--- src/rtl/dma_xfer_buffer.sv ---
// DMA copy engine: halts the core, reads LEN words from a source page into a DEPTH-entry buffer, drains them to DST_ADDR.
// Bus outputs decode from registered state (no input-to-output paths); rdy=0 freezes every non-idle state.

// Single-clock FIFO, head visible combinationally; caller guarantees no overflow/underflow.
module dma_fifo #(
  parameter int W     = 8,
  parameter int DEPTH = 1
) (
  input  logic                       CLK,
  input  logic                       n_RES,
  input  logic                       push,
  input  logic                       pop,
  input  logic [W-1:0]               wdata,
  output logic [W-1:0]               rdata,
  output logic [$clog2(DEPTH+1)-1:0] count
);
  localparam int PW = (DEPTH > 1) ? $clog2(DEPTH) : 1;
  localparam int CW = $clog2(DEPTH+1);

  logic [W-1:0]  mem [0:(1<<PW)-1];
  logic [PW-1:0] wr_ptr;
  logic [PW-1:0] rd_ptr;

  function automatic logic [PW-1:0] wrap_inc(input logic [PW-1:0] p);
    return (p == PW'(DEPTH-1)) ? '0 : p + PW'(1);
  endfunction

  always_ff @(posedge CLK) begin
    if (push) mem[wr_ptr] <= wdata;
  end

  always_ff @(posedge CLK or negedge n_RES) begin
    if (!n_RES) begin
      wr_ptr <= '0;
      rd_ptr <= '0;
      count  <= '0;
    end else if (push) begin
      wr_ptr <= wrap_inc(wr_ptr);
      count  <= count + CW'(1);
    end else if (pop) begin
      rd_ptr <= wrap_inc(rd_ptr);
      count  <= count - CW'(1);
    end
  end

  assign rdata = mem[rd_ptr];
endmodule

module dma_xfer_buffer #(
  parameter int            DW       = 8,
  parameter int            AW       = 16,
  parameter int            LEN      = 256,
  parameter int            DEPTH    = 1,
  parameter logic [AW-1:0] DST_ADDR = 16'h2004
) (
  input  logic          CLK,
  input  logic          n_RES,
  input  logic          start,
  input  logic [AW-9:0] src_page,
  input  logic          rdy,
  input  logic          odd,
  input  logic [DW-1:0] din,
  output logic [AW-1:0] addr,
  output logic [DW-1:0] dout,
  output logic          drive_en,
  output logic          rnw,
  output logic          halt,
  output logic          busy,
  output logic          done
);
  localparam int CW  = $clog2(LEN+1);
  localparam int PGW = AW - 8;
  localparam int FCW = $clog2(DEPTH+1);

  typedef enum logic [2:0] {IDLE, HALT, ALIGN, READ, WRITE} state_t;

  state_t         state;
  state_t         state_nxt;
  logic [PGW-1:0] page;
  logic [CW-1:0]  rd_cnt;
  logic [CW-1:0]  wr_cnt;
  logic [FCW-1:0] fcnt;
  logic [DW-1:0]  head;
  logic           push;
  logic           pop;
  logic           rd_last;
  logic           wr_last;
  logic           fill_last;
  logic           drain_last;

  assign push       = (state == READ)  && rdy;
  assign pop        = (state == WRITE) && rdy;
  assign rd_last    = (rd_cnt == CW'(LEN-1));
  assign wr_last    = (wr_cnt == CW'(LEN-1));
  // Phase switches look at the count the push/pop is about to produce.
  assign fill_last  = (fcnt == FCW'(DEPTH-1));
  assign drain_last = (fcnt == FCW'(1));

  dma_fifo #(.W(DW), .DEPTH(DEPTH)) u_fifo (
    .CLK   (CLK),
    .n_RES (n_RES),
    .push  (push),
    .pop   (pop),
    .wdata (din),
    .rdata (head),
    .count (fcnt)
  );

  always_ff @(posedge CLK or negedge n_RES) begin
    if (!n_RES) state <= IDLE;
    else        state <= state_nxt;
  end

  always_comb begin
    state_nxt = state;
    unique case (state)
      IDLE:  if (start) state_nxt = HALT;
      HALT:  if (rdy) state_nxt = odd ? ALIGN : READ;
      ALIGN: if (rdy) state_nxt = READ;
      READ:  if (rdy && (fill_last || rd_last)) state_nxt = WRITE;
      WRITE: begin
        if (rdy) begin
          if (wr_last)         state_nxt = IDLE;
          else if (drain_last) state_nxt = READ;
        end
      end
      default: state_nxt = IDLE;
    endcase
  end

  always_comb begin
    addr     = '0;
    dout     = '0;
    rnw      = 1'b1;
    drive_en = 1'b0;
    case (state)
      HALT, ALIGN, READ: addr = {page, PGW'(rd_cnt)};
      WRITE: begin
        addr     = DST_ADDR;
        rnw      = 1'b0;
        drive_en = 1'b1;
        dout     = head;
      end
      default: ;
    endcase
  end

  assign busy = (state != IDLE);
  assign halt = busy;

  always_ff @(posedge CLK or negedge n_RES) begin
    if (!n_RES) begin
      page   <= '0;
      rd_cnt <= '0;
      wr_cnt <= '0;
      done   <= 1'b0;
    end else begin
      done <= pop && wr_last;
      if ((state == IDLE) && start) begin
        page   <= src_page;
        rd_cnt <= '0;
        wr_cnt <= '0;
      end
      if (push) rd_cnt <= rd_cnt + CW'(1);
      if (pop)  wr_cnt <= wr_cnt + CW'(1);
    end
  end
endmodule
--- config.mk ---
export PLATFORM = asap7
export DESIGN_NAME = dma_xfer_buffer
export DESIGN_NICKNAME = d
export VERILOG_FILES = /design/src/rtl/dma_xfer_buffer.sv
export SDC_FILE = /design/constraint.sdc
export NUM_CORES = 1
export LEC_CHECK = 0
export ABC_AREA = 1
export BUFFER_PORTS_ARGS = -buffer_cell BUFx2_ASAP7_75t_R
export CAP_MARGIN = 20
export CORE_AREA = 2 2 10.6 14.2
export CORNER = BC
export CTS_CLUSTER_SIZE = 40
export DETAILED_ROUTE_END_ITERATION = 10
export DIE_AREA = 0 0 12.6 16.2
export GPL_TIMING_DRIVEN = 0
export PLACE_DENSITY = 0.59
export RECOVER_POWER = 100
export SYNTH_ARGS = -nofsm -noshare
export SYNTH_HDL_FRONTEND = slang
export SYNTH_SLANG_ARGS = --single-unit
--- constraint.sdc ---
# times in ps, capacitances in fF
create_clock -name CLK -period 190 [get_ports CLK]
set_input_delay 9.5 -clock CLK [delete_from_list [all_inputs] [get_ports CLK]]
set_output_delay 9.5 -clock CLK [all_outputs]
set_load 2 [all_outputs]
--- asap7_excerpts/config.mk ---
# Excerpt of asap7/config.mk
# The design's config.mk overrides what is set with ?=.
export DONT_USE_CELLS          = *x1p*_ASAP7* *xp*_ASAP7*
export DONT_USE_CELLS          += SDF* ICG*
export IO_PLACER_H             ?= M4
export IO_PLACER_V             ?= M5
export MIN_ROUTING_LAYER       ?= M2
export MIN_CLK_ROUTING_LAYER   ?= M4
export MAX_ROUTING_LAYER       ?= M7
--- asap7_excerpts/tech.lef ---
# Excerpt of asap7/lef/asap7_tech_1x_201209.lef
LAYER M2
  TYPE ROUTING ;
  DIRECTION HORIZONTAL ;
  WIDTH 0.018 ;
  PITCH 0.045 0.036 ;
END M2
LAYER M3
  TYPE ROUTING ;
  DIRECTION VERTICAL ;
  PITCH 0.036 ;
  WIDTH 0.018 ;
END M3
LAYER M4
  TYPE ROUTING ;
  DIRECTION HORIZONTAL ;
  PITCH 0.048 ;
  WIDTH 0.024 ;
END M4
LAYER M5
  TYPE ROUTING ;
  DIRECTION VERTICAL ;
  PITCH 0.048 ;
  WIDTH 0.024 ;
END M5
LAYER M6
  TYPE ROUTING ;
  DIRECTION HORIZONTAL ;
  PITCH 0.064 ;
  WIDTH 0.032 ;
END M6
LAYER M7
  TYPE ROUTING ;
  DIRECTION VERTICAL ;
  PITCH 0.064 ;
  WIDTH 0.032 ;
  TYPE ROUTING ;
  DIRECTION VERTICAL ;
END M7
# Excerpt of asap7/lef/asap7sc7p5t_28_R_1x_220121a.lef
SITE asap7sc7p5t
  CLASS CORE ;
  SIZE 0.054 BY 0.270 ;
END asap7sc7p5t
--- asap7_excerpts/setRC.tcl ---
# Excerpt of asap7/setRC.tcl
# kohm/um and fF/um, for estimates until the routed wires are extracted.
set_layer_rc -layer M2 -resistance 4.62311E-02 -capacitance 1.84542E-01
set_layer_rc -layer M3 -resistance 3.63251E-02 -capacitance 1.53955E-01
set_layer_rc -layer M4 -resistance 2.03083E-02 -capacitance 1.89434E-01
set_layer_rc -layer M5 -resistance 1.93005E-02 -capacitance 1.71593E-01
set_layer_rc -layer M6 -resistance 1.18619E-02 -capacitance 1.76146E-01
set_layer_rc -layer M7 -resistance 1.25311E-02 -capacitance 1.47030E-01
set_wire_rc -signal -resistance 3.23151E-02 -capacitance 1.73323E-01
set_wire_rc -clock -resistance 5.13971E-02 -capacitance 1.44549E-01
--- asap7_excerpts/cells.lib ---
/* Parts of the Liberty data used for synthesis and timing (excerpt, values as in the source).
   Cells: for some kinds of gate, the type with the most total area after synthesis (run 1). Some
   cells of the worst setup path after layout (run 1) are included. Some of that path's arcs have
   their delay table, with only the index points near the path's slews and loads. Where several
   tables fit an arc's edges, the slowest sets its delay; tables that set no delay on this path are
   left out. Further tables are examples, with their first few index points only. All files have the
   units and conditions of the first. Everything else is left out. */
/* asap7/lib/NLDM/asap7sc7p5t_AO_RVT_FF_nldm_211120.lib.gz */
library (asap7sc7p5t_AO_RVT_FF_nldm_211120) {
  delay_model : table_lookup;
  capacitive_load_unit (1,ff);
  leakage_power_unit : "1pW";
  time_unit : "1ps";
  voltage_unit : "1V";
  nom_temperature : 0;
  nom_voltage : 0.77;
  operating_conditions (PVT_0P77V_0C) {
    process : 1;
    temperature : 0;
    voltage : 0.77;
  }
  lu_table_template (delay_template_7x7_x1) {
    variable_1 : input_net_transition;
    variable_2 : total_output_net_capacitance;
  }
  cell (AO21x1_ASAP7_75t_R) {
    area : 0.08748;
    leakage_power () {
      value : 82.0151;
    }
    pin (Y) {
      direction : output;
      function : "(A1 * A2) + (B)";
      timing () {
        related_pin : "B";
        timing_sense : positive_unate;
        timing_type : combinational;
        when : "(!A1 * A2)";
        cell_fall (delay_template_7x7_x1) {
          index_1 ("10, 20");
          index_2 ("1.44, 2.88");
          values ( \
            "18.2854, 22.0666", \
            "20.3957, 24.1997" \
          );
        }
      }
    }
    pin (A1) {
      direction : input;
      capacitance : 0.620008;
    }
    pin (A2) {
      direction : input;
      capacitance : 0.634173;
    }
    pin (B) {
      direction : input;
      capacitance : 0.634463;
    }
  }
}
/* asap7/lib/NLDM/asap7sc7p5t_INVBUF_RVT_FF_nldm_220122.lib.gz */
library (asap7sc7p5t_INVBUF_RVT_FF_nldm_211120) {
  lu_table_template (delay_template_7x7_x1) {
    variable_1 : input_net_transition;
    variable_2 : total_output_net_capacitance;
  }
  cell (BUFx12f_ASAP7_75t_R) {
    area : 0.26244;
    pin (Y) {
      direction : output;
      function : "A";
      timing () {
        related_pin : "A";
        timing_sense : positive_unate;
        timing_type : combinational;
        cell_fall (delay_template_7x7_x1) {
          index_1 ("10, 20, 40");
          index_2 ("5.76, 11.52");
          values ( \
            "13.8548, 15.603", \
            "16.8647, 18.6264", \
            "21.2243, 23.0763" \
          );
        }
      }
    }
    pin (A) {
      direction : input;
      capacitance : 2.60175;
    }
  }
  cell (INVx4_ASAP7_75t_R) {
    area : 0.08748;
    pin (Y) {
      direction : output;
      function : "!A";
      timing () {
        related_pin : "A";
        timing_sense : negative_unate;
        timing_type : combinational;
        cell_fall (delay_template_7x7_x1) {
          index_1 ("20, 40");
          index_2 ("2.88, 5.76");
          values ( \
            "7.1301, 9.94438", \
            "8.92144, 12.7233" \
          );
        }
      }
    }
    pin (A) {
      direction : input;
      capacitance : 2.5933;
    }
  }
}
/* asap7/lib/NLDM/asap7sc7p5t_OA_RVT_FF_nldm_211120.lib.gz */
library (asap7sc7p5t_OA_RVT_FF_nldm_211120) {
  lu_table_template (delay_template_7x7_x1) {
    variable_1 : input_net_transition;
    variable_2 : total_output_net_capacitance;
  }
  cell (OA21x2_ASAP7_75t_R) {
    area : 0.10206;
    leakage_power () {
      value : 118.393;
    }
    pin (Y) {
      direction : output;
      function : "(A1 * B) + (A2 * B)";
    }
    pin (A1) {
      direction : input;
      capacitance : 0.618357;
    }
    pin (A2) {
      direction : input;
      capacitance : 0.64849;
    }
    pin (B) {
      direction : input;
      capacitance : 0.636321;
    }
  }
  cell (OAI21x1_ASAP7_75t_R) {
    area : 0.11664;
    pin (Y) {
      direction : output;
      function : "(!A1 * !A2) + (!B)";
      timing () {
        related_pin : "A2";
        timing_sense : negative_unate;
        timing_type : combinational;
        cell_rise (delay_template_7x7_x1) {
          index_1 ("10, 20, 40");
          index_2 ("0.72, 1.44");
          values ( \
            "8.79694, 10.7015", \
            "10.6223, 12.7978", \
            "13.2696, 15.9262" \
          );
        }
      }
    }
    pin (A1) {
      direction : input;
      capacitance : 1.23921;
    }
    pin (A2) {
      direction : input;
      capacitance : 1.07892;
    }
    pin (B) {
      direction : input;
      capacitance : 1.37889;
    }
  }
}
/* asap7/lib/NLDM/asap7sc7p5t_SIMPLE_RVT_FF_nldm_211120.lib.gz */
library (asap7sc7p5t_SIMPLE_RVT_FF_nldm_250407) {
  power_lut_template (power_template_7x7) {
    variable_1 : input_transition_time;
    variable_2 : total_output_net_capacitance;
  }
  cell (NAND2x1_ASAP7_75t_R) {
    area : 0.08748;
    cell_leakage_power : 73.0228;
    leakage_power () {
      value : 73.0228;
    }
    pin (Y) {
      direction : output;
      function : "(!A) + (!B)";
    }
    pin (A) {
      direction : input;
      capacitance : 1.07898;
    }
    pin (B) {
      direction : input;
      capacitance : 1.08055;
    }
  }
  cell (NOR2x1_ASAP7_75t_R) {
    area : 0.08748;
    cell_leakage_power : 45.8729;
    leakage_power () {
      value : 45.8729;
    }
    pin (Y) {
      direction : output;
      function : "(!A * !B)";
      internal_power () {
        related_pin : "B";
        rise_power (power_template_7x7) {
          index_1 ("5, 10, 20");
          index_2 ("0.72, 1.44, 2.88");
          values ( \
            "0.582777, 0.596245, 0.607077", \
            "0.567803, 0.578972, 0.593691", \
            "0.565157, 0.570824, 0.580211" \
          );
        }
      }
    }
    pin (A) {
      direction : input;
      capacitance : 1.08944;
    }
    pin (B) {
      direction : input;
      capacitance : 1.10419;
    }
  }
}
/* asap7/lib/NLDM/asap7sc7p5t_SEQ_RVT_FF_nldm_220123.lib */
library (asap7sc7p5t_SEQ_RVT_FF_nldm_220123) {
  lu_table_template (delay_template_7x7) {
    variable_1 : input_net_transition;
    variable_2 : total_output_net_capacitance;
  }
  power_lut_template (passive_power_template_7x1) {
    variable_1 : input_transition_time;
  }
  cell (DFFASRHQNx1_ASAP7_75t_R) {
    area : 0.37908;
    leakage_power () {
      value : 190.671;
    }
    pin (QN) {
      direction : output;
      function : "IQN";
      timing () {
        related_pin : "CLK";
        timing_sense : non_unate;
        timing_type : rising_edge;
        cell_rise (delay_template_7x7) {
          index_1 ("10, 20");
          index_2 ("1.44, 2.88, 5.76, 11.52");
          values ( \
            "42.001, 47.8334, 57.5094, 74.0094", \
            "44.7092, 50.5411, 60.2201, 76.7139" \
          );
        }
      }
    }
    pin (CLK) {
      direction : input;
      capacitance : 0.503152;
      internal_power () {
        when : "(!D * !RESETN * !SETN * !QN)";
        rise_power (passive_power_template_7x1) {
          index_1 ("5, 10");
          values ( \
            "0.3345, 0.32966" \
          );
        }
      }
    }
    pin (D) {
      direction : input;
      capacitance : 0.623429;
    }
    pin (RESETN) {
      direction : input;
      capacitance : 0.802909;
    }
    pin (SETN) {
      direction : input;
      capacitance : 1.16446;
    }
    ff (IQN,IQNN) {
      clear : "!SETN";
      clocked_on : "CLK";
      next_state : "!D";
      preset : "!RESETN";
    }
  }
}
# Use of the excerpt's cells after synthesis (run 1)
# synth_cells_by_type
lib_cell	count	area_um2
DFFASRHQNx1	31	11.751
NOR2x1	45	3.937
NAND2x1	30	2.624
OA21x2	14	1.429
AO21x1	15	1.312
OAI21x1	9	1.050
INVx4	2	0.175
types not in the excerpt (24)	93	10.089
all cells	239	32.368

# Worst setup path after layout (run 1), arc by arc
# Extracted parasitics: loads include the wires, and delays are computed at the effective capacitance, not at the whole load.
# layout_path_start
path_type	register -> output
launch_clk_at_ps	41.1
# layout_path_arcs
lib_cell	pins	edges	input_wire_delay_ps	in_slew_ps	fanout	load_fF	cell_delay_ps	t_out_ps
DFFASRHQNx1	CLK to QN	rise to rise	0.0	16.6	2	3.41	51.3	92.4
INVx4	A to Y	rise to fall	0.2	31.0	3	3.03	8.2	100.8
AO21x1	B to Y	fall to fall	0.3	10.6	1	1.45	18.4	119.4
BUFx6f	A to Y	fall to fall	0.1	11.2	6	8.32	15.7	135.3
BUFx12f	A to Y	fall to fall	2.5	13.7	5	10.62	15.7	153.4
OAI21x1	A2 to Y	fall to rise	1.3	10.8	1	0.74	9.0	163.7
BUFx3	A to Y	rise to rise	0.0	14.6	1	2.59	15.6	179.3
# layout_path_end
arrival_time_ps	179.6
t_required_ps	180.5
slack_ps	0.9

==> results of run 1 <==
==> metal layers <==
metal | vias up | GRT usage (%) | wire length [µm]
M2 | 1355 | 8.24 | 266
M1 | 1017 | - | -
M5 | 0 | 1.20 | 19
M3 | 101 | 8.51 | 356
M4 | 22 | 2.42 | 70
M7 | - | 0 | 0
M6 | 0 | 0 | 0
==> Yosys cell counts (5+ instances only) <==
cell         number  area share (%)
AO21x1           15             4.1
AO32x1            9             3.2
AOI21x1           5             1.8
BUFx2             5             1.1
DFFASRHQNx1      31              36
DFFHQNx1          8             7.2
INVx1            27             3.6
NAND2x1          30             8.1
NAND2x2           7             3.2
NOR2x1           45              12
OA21x2           14             4.4
OAI21x1           9             3.2
==> sequential cells by signal, summed over array words and instances, names as in the netlist <==
| signal | cells |
|---|---|
| rd_cnt | 9 |
| wr_cnt | 9 |
| page | 8 |
| u_fifo.mem | 8 |
| state | 3 |
| done | 1 |
| u_fifo.count | 1 |
==> critical path: stages, from the launching register on <==
cell and delay [ps]:
DFFASRHQNx1 51, INVx4 8, AO21x1 18, BUFx6f 16, BUFx12f 16, OAI21x1 9, BUFx3 16
==> logic make-up (layout without fill, tap and decap cells) <==
family	after synthesis	in the layout
xor+xnor	1	1
flops	39	39
simple gates	101	101
compound gates	54	54
other cells	1	31
buf+inv	43	159
==> layout make-up <==
cell class	count	area (µm²)
plain buffers	9	1.08
clock buffers	8	0.758
fillers	574	55.0
inverters	34	1.66
multi-input cells	156	16.1
flip-flops and latches	39	14.1
well taps	88	2.57
tie cells	31	1.36
repair buffers	108	8.78
==> power groups by stage <==
stage	clock, W	combinational (W)	sequential (W)
3_3_place_gp	0	0.000770	0.000549
4_1_cts	0.000192	0.000885	0.000531
6_report	0.000188	0.00100	0.000526
2_1_floorplan	0	0.000613	0.000541
5_1_grt	0.000200	0.00105	0.000533
3_5_place_dp	0	0.000772	0.000550
==> repair_timing <==
action,CTS,global route
endpoints found under the setup margin,26,43
hold buffers,34,0
cloned,0,2
setup buffers,8,16
endpoints found under the hold margin,47,0
pin swaps,0,8
resized for setup,15,24
==> through the flow <==
step | power [W] | cell area (µm²) | hold WS [ps] | TNS [ps]
4_1_cts | 0.00161 | 44.1 | 0.456 | -1.08
3_5_place_dp | 0.00132 | 39.7 | 25.1 | 0
3_3_place_gp | 0.00132 | 39.7 | 25.0 | 0
5_1_grt | 0.00179 | 46.3 | 0.0771 | -95.7
2_1_floorplan | 0.00115 | 33.7 | -7.40 | 0
6_report | 0.00172 | 46.3 | 1.26 | 0
==> worst min path at each step <==
stage / start / to / slack (ps) / cells after the start
finish: odd / state[0]$_DFFE_PN0P_ / 1 / 5
global route: odd / state[0]$_DFFE_PN0P_ / 0.08 / 5
CTS: odd / state[0]$_DFFE_PN0P_ / 0.5 / 5
detailed placement: din[6] / u_fifo.mem[0][6]$_DFFE_PP_ / 25 / 2
global placement: din[6] / u_fifo.mem[0][6]$_DFFE_PP_ / 25 / 2
floorplan: n_RES / done$_DFF_PN0_ / -7 / 0
==> impl_metrics.tcl, run 1 <==
set metrics [dict create \
    fin_skew_ps 1.87 \
    die_area_um2 204 \
    drt-initial-drc-count 57 \
    p_leak_nw 25.0 \
    ys_seq_area_share_pct 43.5 \
    crit_start "state[2]$_DFFE_PN0P_" \
    clock_sinks 39 \
    min_period_ps 189 \
    drtPass1Iterations 2 \
    syn_avg_cell_area_um2 0.135 \
    core-area_um2 101 \
    h-tree-depth 2 \
    overflow 0 \
    switching_power_w 0.000692 \
    cts_root_buf "BUFx4" \
    port_buffers 48 \
    grt_pass1_vias 2408 \
    synth-simple-area-share_pct 30.7 \
    endpoint_kind "output port" \
    pre_cts_ws_ps 0.0679 \
    clockBufferDepth 2 \
    p_clk_share_pct 11.0 \
    synth_ff_type "DFFASRHQNx1" \
    area_growth_pct 43.2 \
    crit_arrival_ps 180 \
    wl_per_cell_um 1.51 \
    vias 2495 \
    synth_comb_area_leader "simple AND/OR/NAND/NOR gates" \
    worstReg2RegStart "state[1]$_DFFE_PN0P_" \
    ys.warnings.count 2 \
    maxCapViolCount 0 \
    synth_seq_cells 39 \
    clkLatencyLatePin_ps 41 \
    hp-class "in2reg" \
    hpwl_um 515 \
    swShare_pct 40.3 \
    layout_common_cells "BUFx2 (72), NOR2x1 (40), BUFx3 (38)" \
    grt_pass1_wl_mm 1.13 \
    gp_congestion 0.545 \
    final_util_pct 45.7 \
    dieHeight_um 16.2 \
    regToRegEndpoint "page[6]$_DFFE_PN0P_" \
    ys_async_sr_fraction_pct 79.5 \
    final-hold-violation-count 0 \
    startpoint_type "flop" \
    p_per_area_nw_per_um2 37000 \
    cts_buffers 5 \
    viasPerCell 5.27 \
    period_share_pct 99.5 \
    synthAdderAreaFrac_pct 0 \
    clkTransAtPathRegs_ps 17 \
    fin_cells 473 \
    rsz0062_at_grt "true" \
    slew_viol_final 0 \
    n_antenna_cell 0 \
    r2r.worst_path.cells 6 \
    synth-compound-area-share_pct 17.5 \
    path_class "reg2out" \
    drc 0 \
    combPwrFrac_pct 58.4 \
    endpoint "addr[13]" \
    fmax_mhz 5290 \
    ir_drop_mv 8.00 \
    crit_path_max_fanout 6 \
    nNetsFinal 405 \
    grt_use_total_pct 4.18 \
    power.internal_w 0.00103 \
    rows 44 \
    place_inst 405 \
    cp.required_ps 181 \
    synth_area_um2 32.4 \
    relSlewSlack_pct 67.9 \
    initial_core_util_pct 31.9 \
    grt_max_degree 32 \
    setup_viol 0 \
    status "complete, no violations" \
    cts_tree "built" \
    rrSetupSlack_ps 3 \
    worst_pin_slew_ps 103 \
    ioPinCount 50 \
    yosys.area_share.xor_xnor_pct 0.495 \
    wl_um 713 \
    die_w_um 12.6 \
    drive_gt1_share_pct 44.2 \
    synthCells 239 \
    final_common_cell "BUFx2" \
    synth_cell_types 31 \
    ant_nets 0 \
    worst_slack_ps 0.927 \
    seqPwrFrac_pct 30.6 \
]
Power figures use the tool's default switching activity.
==> inputs of run 2 (changes only) <==
Settings changed: CORE_AREA 2 2 10.6 14.2 to 2 2 9.8 13.1, DIE_AREA 0 0 12.6 16.2 to 0 0 11.8 15.1, PLACE_DENSITY 0.59 to 0.68.
==> impl_metrics.tcl, run 2 (synthesized netlist as in run 1, its figures left out) <==
set metrics [dict create \
    status "complete, no violations" \
    worst_pin_slew_ps 104 \
    rsz0062_at_grt "true" \
    fin_hold_ws_ps 1.87 \
    p_leak_nw 24.9 \
    gp_congestion 0.561 \
    ioPinCount 50 \
    clkLatencyLatePin_ps 43 \
    endpoint_kind "output port" \
    n_antenna_cell 0 \
    fin_skew_ps 2.33 \
    maxCapViolCount 0 \
    final-hold-violation-count 0 \
    p_clk_share_pct 12.1 \
    layout_common_cells "BUFx2 (68), NOR2x1 (42), BUFx3 (36)" \
    slew_viol_final 0 \
    hp-class "in2reg" \
    wl_m2_um 255 \
    rows 40 \
    swShare_pct 40.6 \
    m3_length_um 374 \
    cts_tree "built" \
    fin_cells 462 \
    drc 0 \
    wl_per_cell_um 1.53 \
    pre_cts_ws_ps -0.274 \
    ir_drop_mv 9.34 \
    wl_um 709 \
    period_share_pct 99.9 \
    fin_tns_setup_ps 0 \
    relSlewSlack_pct 67.5 \
    clkTransAtPathRegs_ps 19 \
    crit_arrival_ps 180 \
    dieHeight_um 15.1 \
    cp.required_ps 181 \
    min_period_ps 190 \
    crit_path_max_fanout 5 \
    area_growth_pct 42.0 \
    clock_sinks 39 \
    power.internal_w 0.00102 \
    m4_length_um 53 \
    cts_root_buf "BUFx4" \
    hold_path_startpoint "din[2]" \
    nNetsFinal 402 \
    ant_nets 0 \
    switching_power_w 0.000699 \
    core-area_um2 83.4 \
    fmax_mhz 5270 \
    startpoint_type "flop" \
    place_inst 397 \
    crit_start "state[0]$_DFFE_PN0P_" \
    h-tree-depth 2 \
    grt_pass1_vias 2448 \
    cts_buffers 5 \
    grt_pass1_wl_mm 1.13 \
    drtPass1Iterations 4 \
    clockBufferDepth 2 \
    seqPwrFrac_pct 30.9 \
    worst_slack_ps 0.228 \
    hpwl_um 507 \
    vias 2510 \
    die_area_um2 178 \
    port_buffers 48 \
    drive_gt1_share_pct 43.5 \
    drt-initial-drc-count 32 \
    viasPerCell 5.43 \
    grt_max_degree 32 \
    worstReg2RegStart "state[0]$_DFFE_PN0P_" \
    overflow 0 \
    initial_core_util_pct 38.8 \
    p_per_area_nw_per_um2 37500 \
    die_w_um 11.8 \
    combPwrFrac_pct 56.9 \
    setup_viol 0 \
    grt_use_total_pct 4.82 \
    largest_registers "rd_cnt (9), wr_cnt (9)" \
    path_class "reg2out" \
    final_common_cell "BUFx2" \
]
-- run 2: cell types whose count changed in the layout (fill, tap and decap cells not counted), moves of 2 or more --
cell	before	now
BUFx2	72	68
BUFx3	38	36
BUFx4f	0	2
NOR2x1	40	42
NOR2x2	8	6
-- run 2: metal layers --
layer	share of wire, %	vias to the layer above	global-route usage [%]
M1	-	1011	-
M2	36	1361	9.33
M3	53	109	10.4
M4	7.5	29	1.88
M5	3.5	0	1.74
M6	0	0	0
M7	0	-	0
-- run 2: what timing repair did --
item,4_1_cts,5_1_grt
setup endpoints to repair,31,44
hold endpoints to repair,48,0
gates cloned,1,1
pin swaps,0,8
hold buffers,35,0
gates resized for setup,17,20
setup buffers,9,11
-- run 2: path summary, 6_finish.rpt --
path	to	slack, ps	cells after the start
max in group asynchronous	page[7]$_DFFE_PN0P_	163	3
min in group asynchronous	state[1]$_DFFE_PN0P_	3	3
worst min-delay path	u_fifo.mem[0][2]$_DFFE_PP_	2	4
worst min register to register	page[1]$_DFFE_PN0P_	50	2
worst max-delay path	addr[13]	0.2	5
worst max register to register	state[2]$_DFFE_PN0P_	5	8
-- run 2: final cells by class --
type | count | area (µm²)
inverter | 34 | 1.66
tap | 80 | 2.33
buffer | 9 | 1.14
clock inverter | 2 | 0.190
multi-input combinational | 156 | 16.0
clock buffer | 6 | 0.685
sequential | 39 | 14.1
timing repair buffer | 105 | 8.49
tie | 31 | 1.36
fill | 458 | 37.4
-- run 2: metrics by stage --
| stage | cell area [µm²] | utilization [%] | power (W) |
|---|---|---|---|
| 6_report | 46.0 | 55.1 | 0.00172 |
| 5_1_grt | 46.0 | 55.1 | 0.00179 |
| 4_1_cts | 44.3 | 53.1 | 0.00164 |
| 3_5_place_dp | 39.5 | 47.4 | 0.00132 |
| 3_3_place_gp | 39.5 | 47.4 | 0.00131 |
| 2_1_floorplan | 33.7 | - | 0.00115 |
-- run 2: worst max-delay path: stages (launching register included) --
cell and delay, ps:
DFFASRHQNx1 52, AND2x4 22, NAND2x2 17, BUFx6f 20, OAI21x1 9, BUFx3 15
-- run 2: power groups by stage --
stage	logic [W]	clock network [W]	registers, W
finish	0.000981	0.000209	0.000533
global route	0.00103	0.000221	0.000540
CTS	0.000898	0.000211	0.000532
detailed placement	0.000768	0	0.000550
global placement	0.000764	0	0.000550
floorplan	0.000613	0	0.000541
==> inputs of run 3 (changes only) <==
Settings changed: CORE_AREA 2 2 9.8 13.1 to 2 2 10.8 14.4, DIE_AREA 0 0 11.8 15.1 to 0 0 12.8 16.4, PLACE_DENSITY 0.68 to 0.58.
==> impl_metrics.tcl, run 3 (synthesized netlist as in run 1, its figures left out) <==
set metrics [dict create \
    drive_gt1_share_pct 44.2 \
    status "finished with violations" \
    ant_nets 0 \
    die_w_um 12.8 \
    ioPinCount 50 \
    cts_tree "built" \
    cp_top_family "simple AND/OR/NAND/NOR gates" \
    fillers 573 \
    p_leak_nw 24.5 \
    pre_cts_ws_ps -0.708 \
    cts_root_buf "BUFx4" \
    fin_tns_setup_ps -0.0933 \
    endpoint_kind "flop" \
    min_period_ps 190 \
    n_antenna_cell 0 \
    core-area_um2 106 \
    clock_sinks 39 \
    max_stage_delay_ps 52 \
    crit_path_max_fanout 10 \
    dieHeight_um 16.4 \
    gp_congestion 0.534 \
    largest_registers "rd_cnt (9), wr_cnt (9)" \
    area_growth_pct 42.7 \
    relSlewSlack_pct 67.4 \
    layout_common_cells "BUFx2 (74), NOR2x1 (37), DFFASRHQNx1 (31), TIEHIx1 (31), BUFx3 (30)" \
    clockBufferDepth 2 \
    hold_path_startpoint "start" \
    viasPerCell 5.22 \
    final_common_cell "BUFx2" \
    power_w 0.00171 \
    setup_viol 1 \
    grt_max_degree 32 \
    grt_pass1_vias 2413 \
    worst_pin_slew_ps 104 \
    vias 2453 \
    grt_use_total_pct 4.30 \
    maxCapViolCount 0 \
    startpoint_type "flop" \
    fmax_mhz 5260 \
    grt_pass1_wl_mm 1.16 \
    cts_buffers 5 \
    fin_hold_ws_ps 1.22 \
    failed_checks "setup timing" \
    fin_skew_ps 2.35 \
    overflow 0 \
    drc 0 \
    drtPass1Iterations 2 \
    worst_path_max_delay_cell "DFFASRHQNx1" \
    clkTransAtPathRegs_ps 18 \
    worst_slack_ps -0.0933 \
    slew_viol_final 0 \
    nNetsFinal 400 \
    drt-initial-drc-count 14 \
    worstReg2RegStart "state[1]$_DFFE_PN0P_" \
    wl_um 720 \
    crit_buf_inv 2 \
    hp-class "in2reg" \
    h-tree-depth 2 \
    wl_per_cell_um 1.53 \
    rrSetupSlack_ps -0.09 \
    cp.required_ps 220 \
    crit_arrival_ps 220 \
    cp_cell_sequence "BUFx2, AND3x1, NAND2x2, BUFx2, NAND2x1, OA21x2" \
    path_class "reg2reg" \
    final-hold-violation-count 0 \
    ir_drop_mv 7.20 \
    hpwl_um 531 \
    rows 45 \
    clkLatencyLatePin_ps 42 \
    period_share_pct 100 \
    multi_input_area_um2 16.2 \
    p_per_area_nw_per_um2 36900 \
    initial_core_util_pct 30.5 \
    crit_start "state[1]$_DFFE_PN0P_" \
    seqCellArea_um2 14.1 \
    rsz0062_at_grt "true" \
    port_buffers 48 \
    path_common_cell "BUFx2" \
    die_area_um2 210 \
    final_util_pct 43.5 \
]
[run 3: timing repair]
action	in CTS	in global routing
cloned	1	1
endpoints found under the setup margin	33	42
hold buffers	35	0
hold endpoints to repair	48	0
gates resized for setup	25	17
pin swaps	3	9
setup buffers	10	8
[run 3: layer usage]
layer | vias up | track usage, % | wire length, µm
M1 | 1007 | - | -
M4 | 25 | 1.89 | 54
M2 | 1336 | 8.42 | 273
M3 | 85 | 8.98 | 364
M7 | - | 0 | 0
M6 | 0 | 0 | 0
M5 | 0 | 1.60 | 28
[run 3: cell type report]
type                            count  area share, %
Clock buffer                        7           1.77
Tie cell                           31           2.94
Tap cell                           90           5.68
Timing Repair Buffer              103           17.7
Multi-Input combinational cell    156           35.2
Sequential cell                    39           30.5
Buffer                              9           2.43
Inverter                           34           3.60
Clock inverter                      1          0.189
[run 3: path summary, 6_finish.rpt]
path | cells past startpoint | end
max | 6 | page[6]$_DFFE_PN0P_
min | 4 | page[4]$_DFFE_PN0P_
max reg2reg | 6 | page[6]$_DFFE_PN0P_
min reg2reg | 2 | page[7]$_DFFE_PN0P_
max in group asynchronous | 3 | page[3]$_DFFE_PN0P_
min in group asynchronous | 3 | state[2]$_DFFE_PN0P_
[run 3: power breakdown]
group,total [W],internal (W),leakage [nW],switching (W)
Sequential,0.000540,0.000422,4.66,0.000118
Clock,0.000216,0.000108,0.718,0.000107
Combinational,0.000950,0.000478,19.2,0.000472
Total,0.00171,0.00101,24.5,0.000697
[run 3: through the flow]
step           instance area (µm²)  cells
2_1_floorplan                 33.7    269
3_3_place_gp                  39.8    407
3_5_place_dp                  39.8    407
4_1_cts                       44.9    461
5_1_grt                       46.2    470
6_report                      46.2    470
[run 3: worst min-delay path: stages]
cell and delay (ps):
BUFx2 12, NAND2x2 14, NAND2x1 8, OA21x2 12
